[src/rtl/alu_muldiv_unit.sv]
// alu_muldiv_unit: MIPS execute unit with registered I-type ALU results/flags and an
// iterative multiply/divide engine writing HI/LO.
// Ports:
//   clk, reset          - rising-edge clock, asynchronous active-high reset
//   Start               - one-cycle request, sampled only while Busy=0
//   OPCode, Funct       - MIPS opcode and R-type function field
//   Rs, Rt, Immediate   - operands and raw immediate field
//   Result, HI, LO      - registered result and HI/LO registers
//   carryOut, Zero, overFlow, DivByZero - registered flags
//   Busy, Done          - multi-cycle handshake (Done is a one-cycle pulse)
module alu_muldiv_unit #(
  parameter int unsigned WIDTH = 32,
  parameter int unsigned IMM_W = 16
) (
  input  logic             clk,
  input  logic             reset,
  input  logic             Start,
  input  logic [5:0]       OPCode,
  input  logic [5:0]       Funct,
  input  logic [WIDTH-1:0] Rs,
  input  logic [WIDTH-1:0] Rt,
  input  logic [IMM_W-1:0] Immediate,
  output logic [WIDTH-1:0] Result,
  output logic [WIDTH-1:0] HI,
  output logic [WIDTH-1:0] LO,
  output logic             carryOut,
  output logic             Zero,
  output logic             overFlow,
  output logic             DivByZero,
  output logic             Busy,
  output logic             Done
);

  localparam int unsigned     CntW     = $clog2(WIDTH);
  localparam logic [CntW-1:0] LastIter = CntW'(WIDTH - 1);

  localparam logic [5:0] OpRtype = 6'h00, OpBeq  = 6'h04, OpBne   = 6'h05;
  localparam logic [5:0] OpAddi  = 6'h08, OpAddiu = 6'h09, OpSlti = 6'h0A;
  localparam logic [5:0] OpSltiu = 6'h0B, OpAndi = 6'h0C, OpOri   = 6'h0D, OpLui = 6'h0F;
  localparam logic [5:0] FnMfhi  = 6'h10, FnMflo = 6'h12, FnMult  = 6'h18;
  localparam logic [5:0] FnMultu = 6'h19, FnDiv  = 6'h1A, FnDivu  = 6'h1B;

  typedef enum logic [1:0] {StIdle, StMul, StDiv, StFix} state_e;

  state_e            r_state;
  logic [WIDTH-1:0]  r_result, r_hi, r_lo;
  logic              r_carry, r_zero, r_ovf, r_dbz, r_done;
  logic [CntW-1:0]   r_cnt;
  logic [WIDTH-1:0]  r_op_a;    // multiplicand magnitude or divisor magnitude
  logic [WIDTH-1:0]  r_acc_hi;  // partial product high half / running remainder
  logic [WIDTH-1:0]  r_acc_lo;  // multiplier bits / dividend bits becoming quotient
  logic              r_neg_q, r_neg_r, r_is_div;

  // Decode and operand preparation
  logic             w_is_r, w_is_mul, w_is_div, w_signed, w_rs_neg, w_rt_neg;
  logic [WIDTH-1:0] w_rs_mag, w_rt_mag, w_imm_sext, w_imm_zext;
  logic [WIDTH:0]   w_add;

  assign w_is_r     = (OPCode == OpRtype);
  assign w_is_mul   = w_is_r && ((Funct == FnMult) || (Funct == FnMultu));
  assign w_is_div   = w_is_r && ((Funct == FnDiv) || (Funct == FnDivu));
  assign w_signed   = ~Funct[0];  // MULT/DIV are even functs, MULTU/DIVU odd
  assign w_rs_neg   = w_signed & Rs[WIDTH-1];
  assign w_rt_neg   = w_signed & Rt[WIDTH-1];
  assign w_rs_mag   = w_rs_neg ? -Rs : Rs;
  assign w_rt_mag   = w_rt_neg ? -Rt : Rt;
  assign w_imm_sext = {{(WIDTH-IMM_W){Immediate[IMM_W-1]}}, Immediate};
  assign w_imm_zext = {{(WIDTH-IMM_W){1'b0}}, Immediate};
  assign w_add      = {1'b0, Rs} + {1'b0, w_imm_sext};

  // Single-cycle result and flags
  logic [WIDTH-1:0] w_res;
  logic             w_carry, w_ovf, w_zero, w_valid, w_branch, w_br_zero;

  always_comb begin
    w_res     = '0;
    w_carry   = 1'b0;
    w_ovf     = 1'b0;
    w_valid   = 1'b1;
    w_branch  = 1'b0;
    w_br_zero = 1'b0;
    case (OPCode)
      OpAddi: begin
        w_res   = w_add[WIDTH-1:0];
        w_carry = w_add[WIDTH];
        w_ovf   = (Rs[WIDTH-1] == w_imm_sext[WIDTH-1]) && (w_add[WIDTH-1] != Rs[WIDTH-1]);
      end
      OpAddiu: begin
        w_res   = w_add[WIDTH-1:0];
        w_carry = w_add[WIDTH];
      end
      OpAndi:  w_res = Rs & w_imm_zext;
      OpOri:   w_res = Rs | w_imm_zext;
      OpLui:   w_res = {Immediate, {(WIDTH-IMM_W){1'b0}}};
      OpSlti:  w_res = {{(WIDTH-1){1'b0}}, ($signed(Rs) < $signed(w_imm_sext))};
      OpSltiu: w_res = {{(WIDTH-1){1'b0}}, (Rs < w_imm_sext)};
      OpBeq: begin
        w_res     = Rs - Rt;
        w_branch  = 1'b1;
        w_br_zero = (Rs == Rt);
      end
      OpBne: begin
        w_res     = Rs - Rt;
        w_branch  = 1'b1;
        w_br_zero = (Rs != Rt);
      end
      OpRtype: begin
        if (Funct == FnMfhi) begin
          w_res = r_hi;
        end else if (Funct == FnMflo) begin
          w_res = r_lo;
        end else begin
          w_valid = 1'b0;
        end
      end
      default: w_valid = 1'b0;
    endcase
    w_zero = w_valid && (w_branch ? w_br_zero : (w_res == '0));
  end

  // Iteration datapath
  logic [WIDTH:0]     w_mul_sum, w_div_shift, w_div_diff;
  logic               w_div_ge;
  logic [2*WIDTH-1:0] w_prod_fix;
  logic [WIDTH-1:0]   w_quot_fix, w_rem_fix;

  assign w_mul_sum   = {1'b0, r_acc_hi} + (r_acc_lo[0] ? {1'b0, r_op_a} : '0);
  assign w_div_shift = {r_acc_hi, r_acc_lo[WIDTH-1]};
  assign w_div_diff  = w_div_shift - {1'b0, r_op_a};
  // Remainder stays below the divisor, so a clear top bit means no borrow
  assign w_div_ge    = ~w_div_diff[WIDTH];
  assign w_prod_fix  = r_neg_q ? -{r_acc_hi, r_acc_lo} : {r_acc_hi, r_acc_lo};
  assign w_quot_fix  = r_neg_q ? -r_acc_lo : r_acc_lo;
  assign w_rem_fix   = r_neg_r ? -r_acc_hi : r_acc_hi;

  always_ff @(posedge clk or posedge reset) begin
    if (reset) begin
      r_state  <= StIdle;
      r_result <= '0;
      r_hi     <= '0;
      r_lo     <= '0;
      r_carry  <= 1'b0;
      r_zero   <= 1'b0;
      r_ovf    <= 1'b0;
      r_dbz    <= 1'b0;
      r_done   <= 1'b0;
      r_cnt    <= '0;
      r_op_a   <= '0;
      r_acc_hi <= '0;
      r_acc_lo <= '0;
      r_neg_q  <= 1'b0;
      r_neg_r  <= 1'b0;
      r_is_div <= 1'b0;
    end else begin
      r_done <= 1'b0;
      case (r_state)
        StIdle: begin
          if (Start) begin
            if (w_is_mul) begin
              r_state  <= StMul;
              r_op_a   <= w_rs_mag;
              r_acc_hi <= '0;
              r_acc_lo <= w_rt_mag;
              r_neg_q  <= w_rs_neg ^ w_rt_neg;
              r_neg_r  <= 1'b0;
              r_is_div <= 1'b0;
              r_cnt    <= '0;
            end else if (w_is_div && (Rt != '0)) begin
              r_state  <= StDiv;
              r_op_a   <= w_rt_mag;
              r_acc_hi <= '0;
              r_acc_lo <= w_rs_mag;
              r_neg_q  <= w_rs_neg ^ w_rt_neg;
              r_neg_r  <= w_rs_neg;
              r_is_div <= 1'b1;
              r_cnt    <= '0;
            end else if (w_is_div) begin
              r_hi   <= Rs;
              r_lo   <= '1;
              r_dbz  <= 1'b1;
              r_done <= 1'b1;
            end else begin
              r_result <= w_res;
              r_carry  <= w_carry;
              r_zero   <= w_zero;
              r_ovf    <= w_ovf;
              r_dbz    <= 1'b0;
              r_done   <= 1'b1;
            end
          end
        end
        StMul: begin
          r_acc_hi <= w_mul_sum[WIDTH:1];
          r_acc_lo <= {w_mul_sum[0], r_acc_lo[WIDTH-1:1]};
          r_cnt    <= r_cnt + 1'b1;
          if (r_cnt == LastIter) r_state <= StFix;
        end
        StDiv: begin
          r_acc_hi <= w_div_ge ? w_div_diff[WIDTH-1:0] : w_div_shift[WIDTH-1:0];
          r_acc_lo <= {r_acc_lo[WIDTH-2:0], w_div_ge};
          r_cnt    <= r_cnt + 1'b1;
          if (r_cnt == LastIter) r_state <= StFix;
        end
        StFix: begin
          if (r_is_div) begin
            r_hi <= w_rem_fix;
            r_lo <= w_quot_fix;
          end else begin
            {r_hi, r_lo} <= w_prod_fix;
          end
          r_dbz   <= 1'b0;
          r_done  <= 1'b1;
          r_state <= StIdle;
        end
        default: r_state <= StIdle;
      endcase
    end
  end

  assign Result    = r_result;
  assign HI        = r_hi;
  assign LO        = r_lo;
  assign carryOut  = r_carry;
  assign Zero      = r_zero;
  assign overFlow  = r_ovf;
  assign DivByZero = r_dbz;
  assign Busy      = (r_state != StIdle);
  assign Done      = r_done;

endmodule

[config.mk]
export PLATFORM = ihp-sg13g2
export DESIGN_NAME = alu_muldiv_unit
export DESIGN_NICKNAME = d
export VERILOG_FILES = /design/src/rtl/alu_muldiv_unit.sv
export SDC_FILE = /design/constraint.sdc
export NUM_CORES = 1
export LEC_CHECK = 0
export ABC_AREA = 1
export BUFFER_PORTS_ARGS = -buffer_cell sg13g2_buf_2
export CELL_PAD_IN_SITES_DETAIL_PLACEMENT = 1
export CELL_PAD_IN_SITES_GLOBAL_PLACEMENT = 1
export CORE_AREA = 20 20 300 303
export CTS_CLUSTER_DIAMETER = 120
export DETAILED_ROUTE_END_ITERATION = 6
export DIE_AREA = 0 0 320 323
export HOLD_SLACK_MARGIN = 0.03
export MAX_ROUTING_LAYER = Metal4
export PLACE_DENSITY = 0.8
export SYNTH_ARGS = -nofsm -noshare
export SYNTH_HDL_FRONTEND = slang
export SYNTH_SLANG_ARGS = --single-unit
[constraint.sdc]
create_clock -name clk -period 5.45 [get_ports clk]
set_input_delay 1.09 -clock clk [delete_from_list [all_inputs] [get_ports clk]]
set_output_delay 1.09 -clock clk [all_outputs]
set_load 0.03 [all_outputs]
Word level (Yosys, flattened, before mapping)
Index checks and enable logic that the tools add are counted.
{"block": "classes", "n_addsub": 10, "magnitude_cmp": 2, "n_eq_ne": 29, "muxes": 64, "n_bitwise": 10, "n_reduce_logical": 27}
{"op": "two-way mux 32 bit", "n": 26}
{"op": "one-hot mux 32 bit (8 select lines)", "n": 1}
{"op": "one-hot mux 32 bit (3 select lines)", "n": 2}
{"op": "negator 32 bit", "n": 4}
{"op": "one-hot mux 32 bit (2 select lines)", "n": 2}
{"op": "adder 32 x 32 -> 33 bit", "n": 2}
{"op": "two-way mux 64 bit", "n": 1}
{"op": "negator 64 bit", "n": 1}
{"op": "equality test 6 x 4 -> 1 bit, second input constant", "n": 7}
{"op": "equality test 6 x 5 -> 1 bit, second input constant", "n": 6}
{"op": "subtractor 33 x 32 -> 33 bit", "n": 1}
{"op": "AND 32 x 16 -> 32 bit", "n": 1}
{"op": "equality test 32 bit", "n": 1}
{"op": "logical NOT 32 bit", "n": 1}
{"op": "less-than comparator 32 x 16 -> 1 bit", "n": 1}
{"op": "less-than comparator 32 bit", "n": 1}
{"op": "!= test 32 bit", "n": 1}
{"op": "OR 32 x 16 -> 32 bit", "n": 1}
{"op": "nonzero test 32 bit", "n": 1}
{"op": "subtractor 32 bit", "n": 1}
{"op": "two-way mux 1 bit", "n": 19}
{"op": "two-way mux 5 bit", "n": 3}
{"op": "equality test 6 x 3 -> 1 bit, second input constant", "n": 2}
{"op": "AND reduction 3 bit", "n": 4}
{"op": "other kinds (26)", "n": 52}
{"block": "totals", "register_bits": 207, "in_bits": 95}

Logic depth before layout (Yosys ltp)
Gate-level depths: netlist (run 1).
{"block": "depth", "depth_word": 8, "ltp_mapped": 51, "mapped_depth_nobuf": 48}

Least setup slack after synthesis (run 1)
No wires, ideal clock.
{"block": "synth_path", "path_type": "input to register", "startpoint": "in Rt[1]", "endpoint": "reg r_hi[10] (netlist: HI[10])", "setup_time_ps": 126, "arrival_ps": 4115, "t_required_ps": 5324, "slack_ps": 1209, "cell_stages": 50, "cell_sequence": "buf_2 > nand3b_1 > nand2b_1 > nor2_1 > inv_1 > nor2_1 > inv_1 > nor2_1 > nand3_1 > nor2_1 > inv_1 > nor2_1 > inv_1 > nor2_1 > nand2_1 > nor2_1 > inv_1 > nor2_1 > [... 14 more ...] > inv_1 > nor2_1 > inv_1 > nor2_1 > inv_1 > nor2_1 > nand2_1 > nor2_2 > nand3b_1 > nor2_1 > nand3_1 > buf_4 > inv_8 > nor2_1 > buf_8 > buf_4 > a22oi_1 > o21ai_1"}
{"item": "from (decl)", "line_no": "21", "text": "input logic [WIDTH-1:0] Rt,"}
{"item": "to (signal assigned)", "line_no": "178", "text": "r_hi <= Rs;"}
{"item": "to (signal assigned)", "line_no": "206", "text": "r_hi <= w_rem_fix;"}
{"item": "to (signal assigned)", "line_no": "209", "text": "{r_hi, r_lo} <= w_prod_fix;"}
{"item": "to (decl)", "line_no": "46", "text": "logic [WIDTH-1:0] r_result, r_hi, r_lo;"}

Worst setup path in the final report (run 1)
{"block": "layout_path", "startpoint": "in Rt[0]", "endpoint": "reg r_acc_lo[19]"}
{"block": "layout_via", "elab_chain_cells": 5, "word_cells_on_any_way": 9, "cone_classes": "add/sub (1); eq/ne (1); mux (4); reduce/logical (3)"}
{"item": "negator 32 bit", "line_no": "66", "text": "assign w_rt_mag = w_rt_neg ? -Rt : Rt;"}
{"item": "two-way mux 32 bit", "line_no": "66"}
{"item": "two-way mux 32 bit", "line_no": "159", "text": "if (w_is_mul) begin"}
{"item": "two-way mux 32 bit", "line_no": "158", "text": "if (Start) begin"}
{"item": "one-hot mux 32 bit (3 select lines)", "line_no": "156", "text": "case (r_state)"}
{"item": "to (signal assigned)", "line_no": "163", "text": "r_acc_lo <= w_rt_mag;"}
{"item": "to (signal assigned)", "line_no": "172", "text": "r_acc_lo <= w_rs_mag;"}
{"item": "to (signal assigned)", "line_no": "194", "text": "r_acc_lo <= {w_mul_sum[0], r_acc_lo[WIDTH-1:1]};"}
{"item": "to (decl)", "line_no": "51", "text": "logic [WIDTH-1:0] r_acc_lo;"}
Parallel ways exist; a longest one is shown, timed or not. The select of a mux whose other input is x is not followed.
A chain may end at the register's enable or synchronous reset.

==> results.py, run 1 <==
metrics = {
    "yosys": {
        "ys_ff_latch": 207,
        "synth_warnings": 1,
        "synth.avg_cell_area_um2": 11.30,
        "synth_top_area_share": 0.2773,
        "synth-seq-area-share": 0.2773,
        "synth.largest_area_cell": "dfrbpq_1",
        "yosys.cell_types.count": 36,
        "syn-cell-area_um2": 36570,
        "ys_top_cells_by_area": "dfrbpq_1 28%, nand2_1 9.8%, o21ai_1 8.3%",
        "yosys_most_used_dff": "dfrbpq_1",
        "synth.net_count": 3331,
        "synthCells": 3236,
    },
    "clock_tree": {
        "clock_tree.root_cell": "buf_16",
        "cts_resized": 0,
        "clockBufferDepth": 3,
        "cts_sinks": 207,
        "cts_tree": "done",
        "clk_pin_slew_ns": 0.03,
        "cts_buffers": 31,
        "holdBufCountCts": 0,
        "clk_latency_ns": 0.27,
        "h-tree-depth": 2,
    },
    "drt": {
        "ant_nets": 0,
        "drtIter0Drc": 1596,
        "drt_first_pass_iters": 5,
        "dr_total_vias": 23120,
        "viasPerCell": 6.758,
        "wl_per_cell_um": 33.20,
        "drc": 0,
        "routed_wl_mm": 113.6,
    },
    "power_and_ir_drop": {
        "swShare": 0.3459,
        "powerDensity_nw_per_um2": 154.0,
        "pwr-share-seq": 0.441,
        "power_switching_mw": 2.077,
        "peakVddDrop_mv": 5.729,
        "pwr-share-clk": 0.231,
        "intPower_mw": 3.925,
        "combPwrFrac": 0.328,
        "cellLeakagePower_nw": 2253,
    },
    "timing": {
        "rsz0062_at_grt": "no",
        "drv_slew": 0,
        "fin_crit_ns": 5.037,
        "fmax_ghz": 0.1985,
        "finalCritPeriodShare": 0.9241,
        "setup_tns_ns": 0,
        "drv_fanout": 0,
        "hold_viol": 0,
        "setup_viol": 0,
        "fin_worst_skew_ns": 0.008591,
        "slew_headroom": 0.7957,
        "worstMarginPinSlew_ns": 0.5123,
        "timing.hold.ws_ns": 0.2837,
    },
    "setup_path": {
        "critical-path-top-delay-family": "simple AND/OR/NAND/NOR gates",
        "cp.required_ns": 5.60,
        "path_buf_inv": 19,
        "cpMostUsedCell": "nor2_1",
        "cp_max_fo": 6,
        "slowest_delay_ns": 0.16,
        "start_kind": "primary input",
        "critPathSlowestCell": "o21ai_1",
        "r2r_slack_ns": 0.62,
        "critPathArrivalTime_ns": 5.19,
        "end_kind": "flip-flop",
        "path_class": "primary input to flip-flop",
    },
    "die": {
        "io_pins": 197,
        "dieHeight_um": 323,
        "start_util": 0.4672,
        "die_area_um2": 103400,
        "tap_cells": 0,
        "num_rows": 74,
        "core_area_um2": 78280,
        "die_x_um": 320,
    },
    "placed_design": {
        "gp_congestion": 0.7413,
        "dp_cells": 3382,
        "portBuffers": 196,
        "dp_hpwl_mm": 95.36,
    },
    "global_route": {
        "grt_util_all_layers": 0.1924,
        "grt_pass1_wl_mm": 167.4,
        "antenna_found_initial": 0,
        "grt_pass1_vias": 22745,
        "globalRoute.totalOverflow": 0,
        "grt_max_degree": 9,
    },
    "layout": {
        "drive_gt1_frac": 0.08419,
        "num_antenna_cells": 0,
        "layout.cells.non_filler": 3421,
        "most-common-layout-cells": "492 x nand2_1, 384 x inv_1, 348 x nor2_1",
        "final_nets": 3515,
        "final_common_cell": "nand2_1",
        "layout-area-overhead-vs-synth_pct": 6.589,
    },
    "run": {
        "maxCapViolations": 0,
    },
    "min_path": {
        "hp-class": "flip-flop to flip-flop",
    },
    "status": {
        "status": "finished, final reports clean",
    },
}
==> cells by family (layout without fill, tap and decap cells) <==
family,after synthesis,after routing,synth area share
buf+inv,667,852,0.1303
flops,207,207,0.2773
compound gates,825,825,0.2187
mux,12,12,0.005955
xor+xnor,151,151,0.05994
simple gates,1374,1374,0.3078
==> power groups by stage <==
stage          clock [mW]  sequential, mW  combinational [mW]
3_5_place_dp            0            2.65                1.93
6_report             1.38            2.65                1.97
5_1_grt              1.43            2.68                2.17
2_1_floorplan           0            2.51                1.63
3_3_place_gp            0            2.64                1.85
4_1_cts              1.37            2.64                1.94
==> area by class of cell <==
class                   instances  area, um2
fillers                      6088      39300
multi-input cells            2362      21660
flip-flops and latches        207      10140
repair buffers                424       3485
inverters                     394       2186
clock buffers                  33       1497
clock inverters                 1      5.443
==> tightest hold or removal path: cells and delay by family, from the launching register on <==
kind            cells  cell delay (ns)
flops               1             0.17
buf+inv             1             0.03
compound gates      1             0.05
==> cells in the mapped netlist (2+ instances only) <==
cell type,n
a21o_1,45
a21oi_1,288
a21oi_2,5
a221oi_1,14
a22oi_1,138
and2_1,8
and3_1,2
buf_1,204
buf_2,13
buf_4,40
buf_8,15
dfrbpq_1,207
inv_1,383
inv_2,7
inv_4,3
mux2_1,12
nand2_1,492
nand2_2,12
nand2b_1,74
nand3_1,202
nand3b_1,37
nand4_1,22
nor2_1,348
nor2_2,14
nor2b_1,39
nor3_1,90
nor3_2,4
nor4_1,25
o21ai_1,335
or2_1,3
xnor2_1,129
xor2_1,22
==> path summary, 6_finish.rpt <==
check,from,end,depth (start not counted)
setup / recovery,Rt[0],r_acc_lo[19],51
hold / removal,Result[29],Result[29],2
setup reg to reg,r_acc_lo[0],HI[25],36
hold reg to reg,Result[29],Result[29],2
max in group asynchronous,reset,r_acc_hi[28],6
min in group asynchronous,reset,r_op_a[5],2
==> flip-flops by register name, indices dropped and copies added, names as in the netlist <==
name and count:
r_neg_q 1, HI 32, overFlow 1, carryOut 1
r_neg_r 1, Zero 1, r_is_div 1, LO 32
r_cnt 5, r_state 2, Result 32, r_acc_hi 32
r_op_a 32, r_acc_lo 32, DivByZero 1, Done 1
==> metrics by stage <==
step                setup slack (ns)  instance area [um2]  total power, mW  utilization
global placement              0.2525                37420            4.493       0.4781
floorplan                     0.6448                36570            4.139            -
CTS                           0.3982                38930            5.954       0.4973
finish                        0.4134                38980            6.004       0.4980
global route                 0.06846                38980            6.278       0.4980
detailed placement            0.1103                37420            4.581       0.4781
==> metal layers <==
layer   vias up  wire length [um]  GRT usage
Metal3      808             50500     0.2211
Metal4        0              5889  0.0003755
Metal5        -                 0          -
Metal2    11167             57190     0.3476
Metal1    11145                 -          -
==> what timing repair did <==
item,in CTS,in global routing
setup buffers,0,5
endpoints found under the setup margin,0,53
endpoints found under the hold margin,0,0
(Power assumes the default switching activity.)
==> inputs of run 2 (changes only) <==
==> config.mk (replaced) <==
export PLATFORM = ihp-sg13g2
export DESIGN_NAME = alu_muldiv_unit
export DESIGN_NICKNAME = d
export VERILOG_FILES = /design/src/rtl/alu_muldiv_unit.sv
export SDC_FILE = /design/constraint.sdc
export NUM_CORES = 1
export LEC_CHECK = 0
export BUFFER_PORTS_ARGS = -buffer_cell sg13g2_buf_4
export CELL_PAD_IN_SITES_DETAIL_PLACEMENT = 1
export CELL_PAD_IN_SITES_GLOBAL_PLACEMENT = 1
export CORE_AREA = 20 20 315 318
export CTS_CLUSTER_DIAMETER = 120
export DETAILED_ROUTE_END_ITERATION = 6
export DIE_AREA = 0 0 335 338
export HOLD_SLACK_MARGIN = 0.03
export MAX_ROUTING_LAYER = Metal4
export PLACE_DENSITY = 0.79
export SYNTH_ARGS = -nofsm -noshare
export SYNTH_HDL_FRONTEND = slang
export SYNTH_SLANG_ARGS = --single-unit
==> run 2 against run 1 <==
  * Total power up 23%
  * Combinational power up 43%
  * First-iteration DRC count up 53%
  * Clock power up 3%
  * Synthesized area up 13%
  * Largest power group unchanged
==> results.py, run 2 <==
metrics = {
    "status": {
        "status": "finished, final reports clean",
    },
    "yosys": {
        "synth.most_common_cell": "nor2_1",
        "synth.net_count": 3562,
        "synthCells": 3467,
        "ys_ff_latch": 207,
        "synth_commonest_cells": "370 x nor2_1, 355 x buf_1, 351 x nand2_1, 329 x o21ai_1, 297 x a21oi_1",
        "synth_warnings": 1,
        "synth-seq-area-share": 0.2452,
        "yosys_most_used_dff": "dfrbpq_1",
        "synth.avg_cell_area_um2": 11.93,
        "ys_top_cells_by_area": "dfrbpq_1 25%, xnor2_1 7.9%, o21ai_1 7.2%",
        "synth_top_area_share": 0.2452,
        "syn-cell-area_um2": 41370,
        "synth.largest_area_cell": "dfrbpq_1",
        "yosys.cell_types.count": 35,
    },
    "run": {
        "maxCapViolations": 0,
    },
    "timing": {
        "rsz0062_at_grt": "no",
        "setup_tns_ns": 0,
        "finalCritPeriodShare": 0.8147,
        "fin_crit_ns": 4.440,
        "timing.hold.ws_ns": 0.2820,
        "slew_headroom": 0.7440,
        "fin_ws_ns": 1.010,
        "fin_worst_skew_ns": 0.01688,
        "fmax_ghz": 0.2252,
        "drv_slew": 0,
        "worstMarginPinSlew_ns": 0.6418,
        "setup_viol": 0,
        "drv_fanout": 0,
        "hold_viol": 0,
    },
    "layout": {
        "drive_gt1_frac": 0.07010,
        "seqCellArea_um2": 10140,
        "final_common_cell": "nor2_1",
        "nFillCells": 6450,
        "final_area_um2": 44880,
        "num_antenna_cells": 0,
        "post-route-util": 0.5165,
        "final_nets": 3703,
        "layout-area-overhead-vs-synth_pct": 8.496,
        "most-common-layout-cells": "370 x nor2_1, 351 x nand2_1, 342 x buf_1",
        "multi_input_area_um2": 27100,
    },
    "setup_path": {
        "critPathArrivalTime_ns": 4.57,
        "path_class": "primary input to flip-flop",
        "cp.required_ns": 5.58,
        "cp_max_fo": 8,
        "start_kind": "primary input",
        "end_kind": "flip-flop",
    },
    "power_and_ir_drop": {
        "peakVddDrop_mv": 3.922,
        "cellLeakagePower_nw": 2472,
        "powerDensity_nw_per_um2": 164.3,
    },
    "drt": {
        "dr_total_vias": 26943,
        "routed_wl_mm": 142.7,
        "wl_per_cell_um": 39.53,
        "drc": 0,
        "wl_metal3_mm": 65.07,
        "drt_first_pass_iters": 5,
        "ant_nets": 0,
        "wl_metal4_mm": 10.63,
        "wl_metal2_mm": 66.95,
        "viasPerCell": 7.466,
        "drtIter0Drc": 2434,
    },
    "die": {
        "die_x_um": 335,
        "num_rows": 78,
        "start_util": 0.4761,
        "dieHeight_um": 338,
        "tap_cells": 0,
        "die_area_um2": 113200,
        "core_area_um2": 86900,
        "io_pins": 197,
    },
    "clock_tree": {
        "cts_resized": 0,
        "cts_tree": "done",
        "clk_pin_slew_ns": 0.03,
        "clock_tree.root_cell": "buf_16",
        "clockBufferDepth": 3,
        "cts_setup_buffers": 0,
        "clk_latency_ns": 0.28,
        "holdBufCountCts": 0,
        "cts_buffers": 32,
        "h-tree-depth": 2,
        "cts_sinks": 207,
    },
    "placed_design": {
        "dpl_worst_slack_ns": 0.8448,
        "portBuffers": 196,
        "placed_cell_area_um2": 43330,
        "dp_hpwl_mm": 119.8,
        "gp_congestion": 0.7049,
    },
    "global_route": {
        "grt_pass1_wl_mm": 207.2,
        "grt_pass1_vias": 26119,
        "grt_util_all_layers": 0.2213,
        "globalRoute.totalOverflow": 0,
        "grt_max_degree": 9,
        "antenna_found_initial": 0,
    },
    "min_path": {
        "hp-class": "flip-flop to flip-flop",
    },
}
[run 2: final cells by class]
type,instances,share of cell area
inverter,139,0.01686
clock inverter,1,0.0002426
clock buffer,34,0.03436
sequential,207,0.2259
timing repair buffer,539,0.1189
multi-input combinational,2689,0.6037
[run 2: kinds of logic after synthesis]
logic type	count (synthesis)	synth area share
XOR/XNOR	297	0.1042
AO/OA/AOI/OAI	940	0.2335
flip-flops	207	0.2452
multiplexers	66	0.02895
AND/OR/NAND/NOR	1386	0.2883
buffers and inverters	571	0.09988
[run 2: power by group]
part           internal [mW]  switching, mW
Sequential              2.67          0.469
Clock                  0.909          0.510
Combinational           1.03           1.78
Total                   4.61           2.76
[run 2: per-stage QoR]
| step | total power, mW | std cells |
|---|---|---|
| final | 7.373 | 3609 |
| after floorplan | 4.779 | 3467 |
| after CTS | 7.295 | 3609 |
| after global placement | 5.770 | 3574 |
| after global routing | 7.660 | 3609 |
| after detailed placement | 5.882 | 3574 |
[run 2: worst paths after layout]
check,startpoint,slack (ns),depth (start not counted),to
max,Rs[3],1.01,20,Zero
min reg2reg,r_op_a[2],0.28,2,r_op_a[2]
max reg2reg,r_acc_lo[0],1.33,21,r_acc_hi[31]
max in group asynchronous,reset,2.95,7,LO[2]
min in group asynchronous,reset,1.30,2,r_acc_hi[30]
min,r_op_a[2],0.28,2,r_op_a[2]
[run 2: critical path, stage by stage]
cell and delay, ns:
buf_4 0.06, buf_1 0.16, inv_1 0.08, nand2_1 0.06, a221oi_1 0.45, o21ai_1 0.17
and4_1 0.17, nand4_1 0.08, nand4_1 0.15, a221oi_1 0.38, o21ai_1 0.31, buf_1 0.19
buf_1 0.17, buf_1 0.17, mux2_1 0.17, xor2_1 0.12, o21ai_1 0.10, nor4_1 0.21
nand4_1 0.13, a221oi_1 0.16
[run 2: routing by layer]
layer / track usage / part of all wire / vias up
Metal3: 0.2573 / 0.46 / 1420
Metal1: - / - / 12339
Metal5: - / 0 / -
Metal2: 0.3905 / 0.47 / 13184
Metal4: 0.006230 / 0.075 / 0
==> inputs of run 3 (changes only) <==
==> config.mk (replaced) <==
export PLATFORM = ihp-sg13g2
export DESIGN_NAME = alu_muldiv_unit
export DESIGN_NICKNAME = d
export VERILOG_FILES = /design/src/rtl/alu_muldiv_unit.sv
export SDC_FILE = /design/constraint.sdc
export NUM_CORES = 1
export LEC_CHECK = 0
export ABC_AREA = 1
export BUFFER_PORTS_ARGS = -buffer_cell sg13g2_buf_4
export CELL_PAD_IN_SITES_DETAIL_PLACEMENT = 1
export CELL_PAD_IN_SITES_GLOBAL_PLACEMENT = 1
export CORE_AREA = 20 20 300 303
export CTS_CLUSTER_DIAMETER = 120
export DETAILED_ROUTE_END_ITERATION = 6
export DIE_AREA = 0 0 320 323
export HOLD_SLACK_MARGIN = 0.03
export MAX_ROUTING_LAYER = Metal4
export PLACE_DENSITY = 0.8
export SYNTH_ARGS = -nofsm -noshare
export SYNTH_HDL_FRONTEND = slang
export SYNTH_SLANG_ARGS = --single-unit
==> constraint.sdc (replaced) <==
create_clock -name clk -period 4.4 [get_ports clk]
set_input_delay 0.88 -clock clk [delete_from_list [all_inputs] [get_ports clk]]
set_output_delay 0.88 -clock clk [all_outputs]
set_load 0.03 [all_outputs]
==> run 3 against run 2 <==
  * Global-route usage shrank 2.2 points
  * Register-to-register slack got worse by 1.2 ns
  * Count of clock-buffer cells in the layout did not move
  * Combinational power decreased by 6%
  * Critical endpoint is now r_acc_lo[5]
  * Largest power group unchanged
==> results.py, run 3 (synthesized netlist as in run 1, its figures left out) <==
metrics = {
    "power_and_ir_drop": {
        "power_switching_mw": 2.654,
        "peakVddDrop_mv": 9.264,
        "pwr-share-clk": 0.229,
        "combPwrFrac": 0.344,
        "intPower_mw": 5.006,
        "swShare": 0.3464,
        "power_mw": 7.662,
        "cellLeakagePower_nw": 2062,
        "pwr-share-seq": 0.427,
        "powerDensity_nw_per_um2": 180.0,
    },
    "status": {
        "status": "finished, final reports clean",
    },
    "timing": {
        "worstMarginPinSlew_ns": 0.4931,
        "setup_viol": 0,
        "timing.hold.ws_ns": 0.2868,
        "finalCritPeriodShare": 0.9818,
        "slew_headroom": 0.8033,
        "fin_crit_ns": 4.320,
        "drv_slew": 0,
        "fmax_ghz": 0.2315,
        "drv_fanout": 0,
        "fin_worst_skew_ns": 0.01293,
        "hold_viol": 0,
        "rsz0062_at_grt": "yes",
        "setup_tns_ns": 0,
    },
    "drt": {
        "viasPerCell": 6.639,
        "drt_first_pass_iters": 5,
        "wl_per_cell_um": 33.13,
        "ant_nets": 0,
        "drc": 0,
        "routed_wl_mm": 119.9,
        "dr_total_vias": 24021,
        "drtIter0Drc": 1791,
    },
    "setup_path": {
        "critPathArrivalTime_ns": 4.43,
        "cpMostUsedCell": "nor2_2",
        "critPathSlowestCell": "o21ai_1",
        "start_kind": "primary input",
        "end_kind": "flip-flop",
        "cp_max_fo": 6,
        "cp.required_ns": 4.51,
        "path_class": "primary input to flip-flop",
        "slowest_delay_ns": 0.16,
    },
    "layout": {
        "multi_input_area_um2": 21870,
        "final_common_cell": "nand2_1",
        "post-route-util": 0.5437,
        "layout-area-overhead-vs-synth_pct": 16.38,
        "nFillCells": 6001,
        "num_antenna_cells": 0,
        "most-common-layout-cells": "483 x nand2_1, 366 x inv_1, 354 x buf_1",
        "drive_gt1_frac": 0.1147,
        "seqCellArea_um2": 10140,
        "final_nets": 3710,
    },
    "die": {
        "io_pins": 197,
        "dieHeight_um": 323,
        "core_area_um2": 78280,
        "die_area_um2": 103400,
        "start_util": 0.4672,
        "num_rows": 74,
        "tap_cells": 0,
        "die_x_um": 320,
    },
    "placed_design": {
        "gp_congestion": 0.7373,
        "portBuffers": 196,
        "dp_hpwl_mm": 98.82,
    },
    "global_route": {
        "antenna_found_initial": 0,
        "grt_max_degree": 9,
        "grt_util_all_layers": 0.1992,
        "grt_pass1_vias": 23450,
        "grt_pass1_wl_mm": 173.1,
        "globalRoute.totalOverflow": 0,
    },
    "clock_tree": {
        "clockBufferDepth": 3,
        "clock_tree.root_cell": "buf_16",
        "cts_sinks": 207,
        "h-tree-depth": 2,
        "cts_tree": "done",
        "clk_pin_slew_ns": 0.03,
        "holdBufCountCts": 0,
        "clk_latency_ns": 0.26,
        "cts_buffers": 32,
    },
    "min_path": {
        "hp-class": "flip-flop to flip-flop",
    },
    "run": {
        "maxCapViolations": 0,
    },
}
==> run 3: cell types whose count changed in the layout (fill, tap and decap cells not counted), sizes merged, moves of 24 or more <==
cell | before | now
a221oi | 127 | 14
and2 | 76 | 8
and3 | 26 | 2
buf | 573 | 652
inv | 140 | 397
mux2 | 66 | 12
nand2 | 354 | 504
nand3 | 95 | 202
nand4 | 51 | 22
nor2b | 75 | 39
or2 | 35 | 3
xnor2 | 224 | 129
xor2 | 73 | 22
==> run 3: path summary, 6_finish.rpt <==
kind	start	endpoint	slack, ns	cells past startpoint
setup / recovery	Rt[0]	r_acc_lo[5]	0.08	51
hold / removal	Result[29]	Result[29]	0.29	2
setup reg to reg	r_acc_lo[0]	HI[29]	0.08	39
hold reg to reg	Result[29]	Result[29]	0.29	2
max in group asynchronous	reset	LO[13]	2.38	7
min in group asynchronous	reset	Result[8]	1.12	3
==> run 3: per-stage QoR <==
stage	area (um2)	std cells	worst slack (ns)
3_3_place_gp	39830	3505	-0.1369
5_1_grt	42560	3618	-0.2117
3_5_place_dp	39830	3505	-0.3532
2_1_floorplan	36570	3236	0.3688
6_report	42560	3618	0.08004
4_1_cts	41460	3547	0.004529
==> run 3: per-layer routing <==
| metal | wire length [um] | track usage |
|---|---|---|
| Metal4 | 7981 | 0.01218 |
| Metal2 | 60750 | 0.3567 |
| Metal3 | 51140 | 0.2224 |
| Metal5 | 0 | - |
==> run 3: power by group through the flow <==
stage	clock [mW]	sequential [mW]	combinational [mW]
detailed placement	0	3.27	2.50
finish	1.76	3.27	2.63
CTS	1.74	3.26	2.52
global route	1.82	3.31	2.87
floorplan	0	3.09	2.02
global placement	0	3.26	2.38
==> run 3: critical path, delay by kind of cell <==
kind,cells,cell delay [ns]
simple gates,29,2.17
buf+inv,20,1.07
compound gates,2,0.29
==> run 3: cell type report <==
class,instances,share of cell area
Inverter,394,0.05286
Sequential cell,207,0.2384
Clock buffer,34,0.03624
Clock inverter,3,0.0004263
Timing Repair Buffer,618,0.1583
Multi-Input combinational cell,2362,0.5138
==> run 3: timing repair <==
action | CTS | global route
pin swaps | 5 | 54
setup buffers | 5 | 73
setup endpoints to repair | 139 | 174
resized for setup | 6 | 99
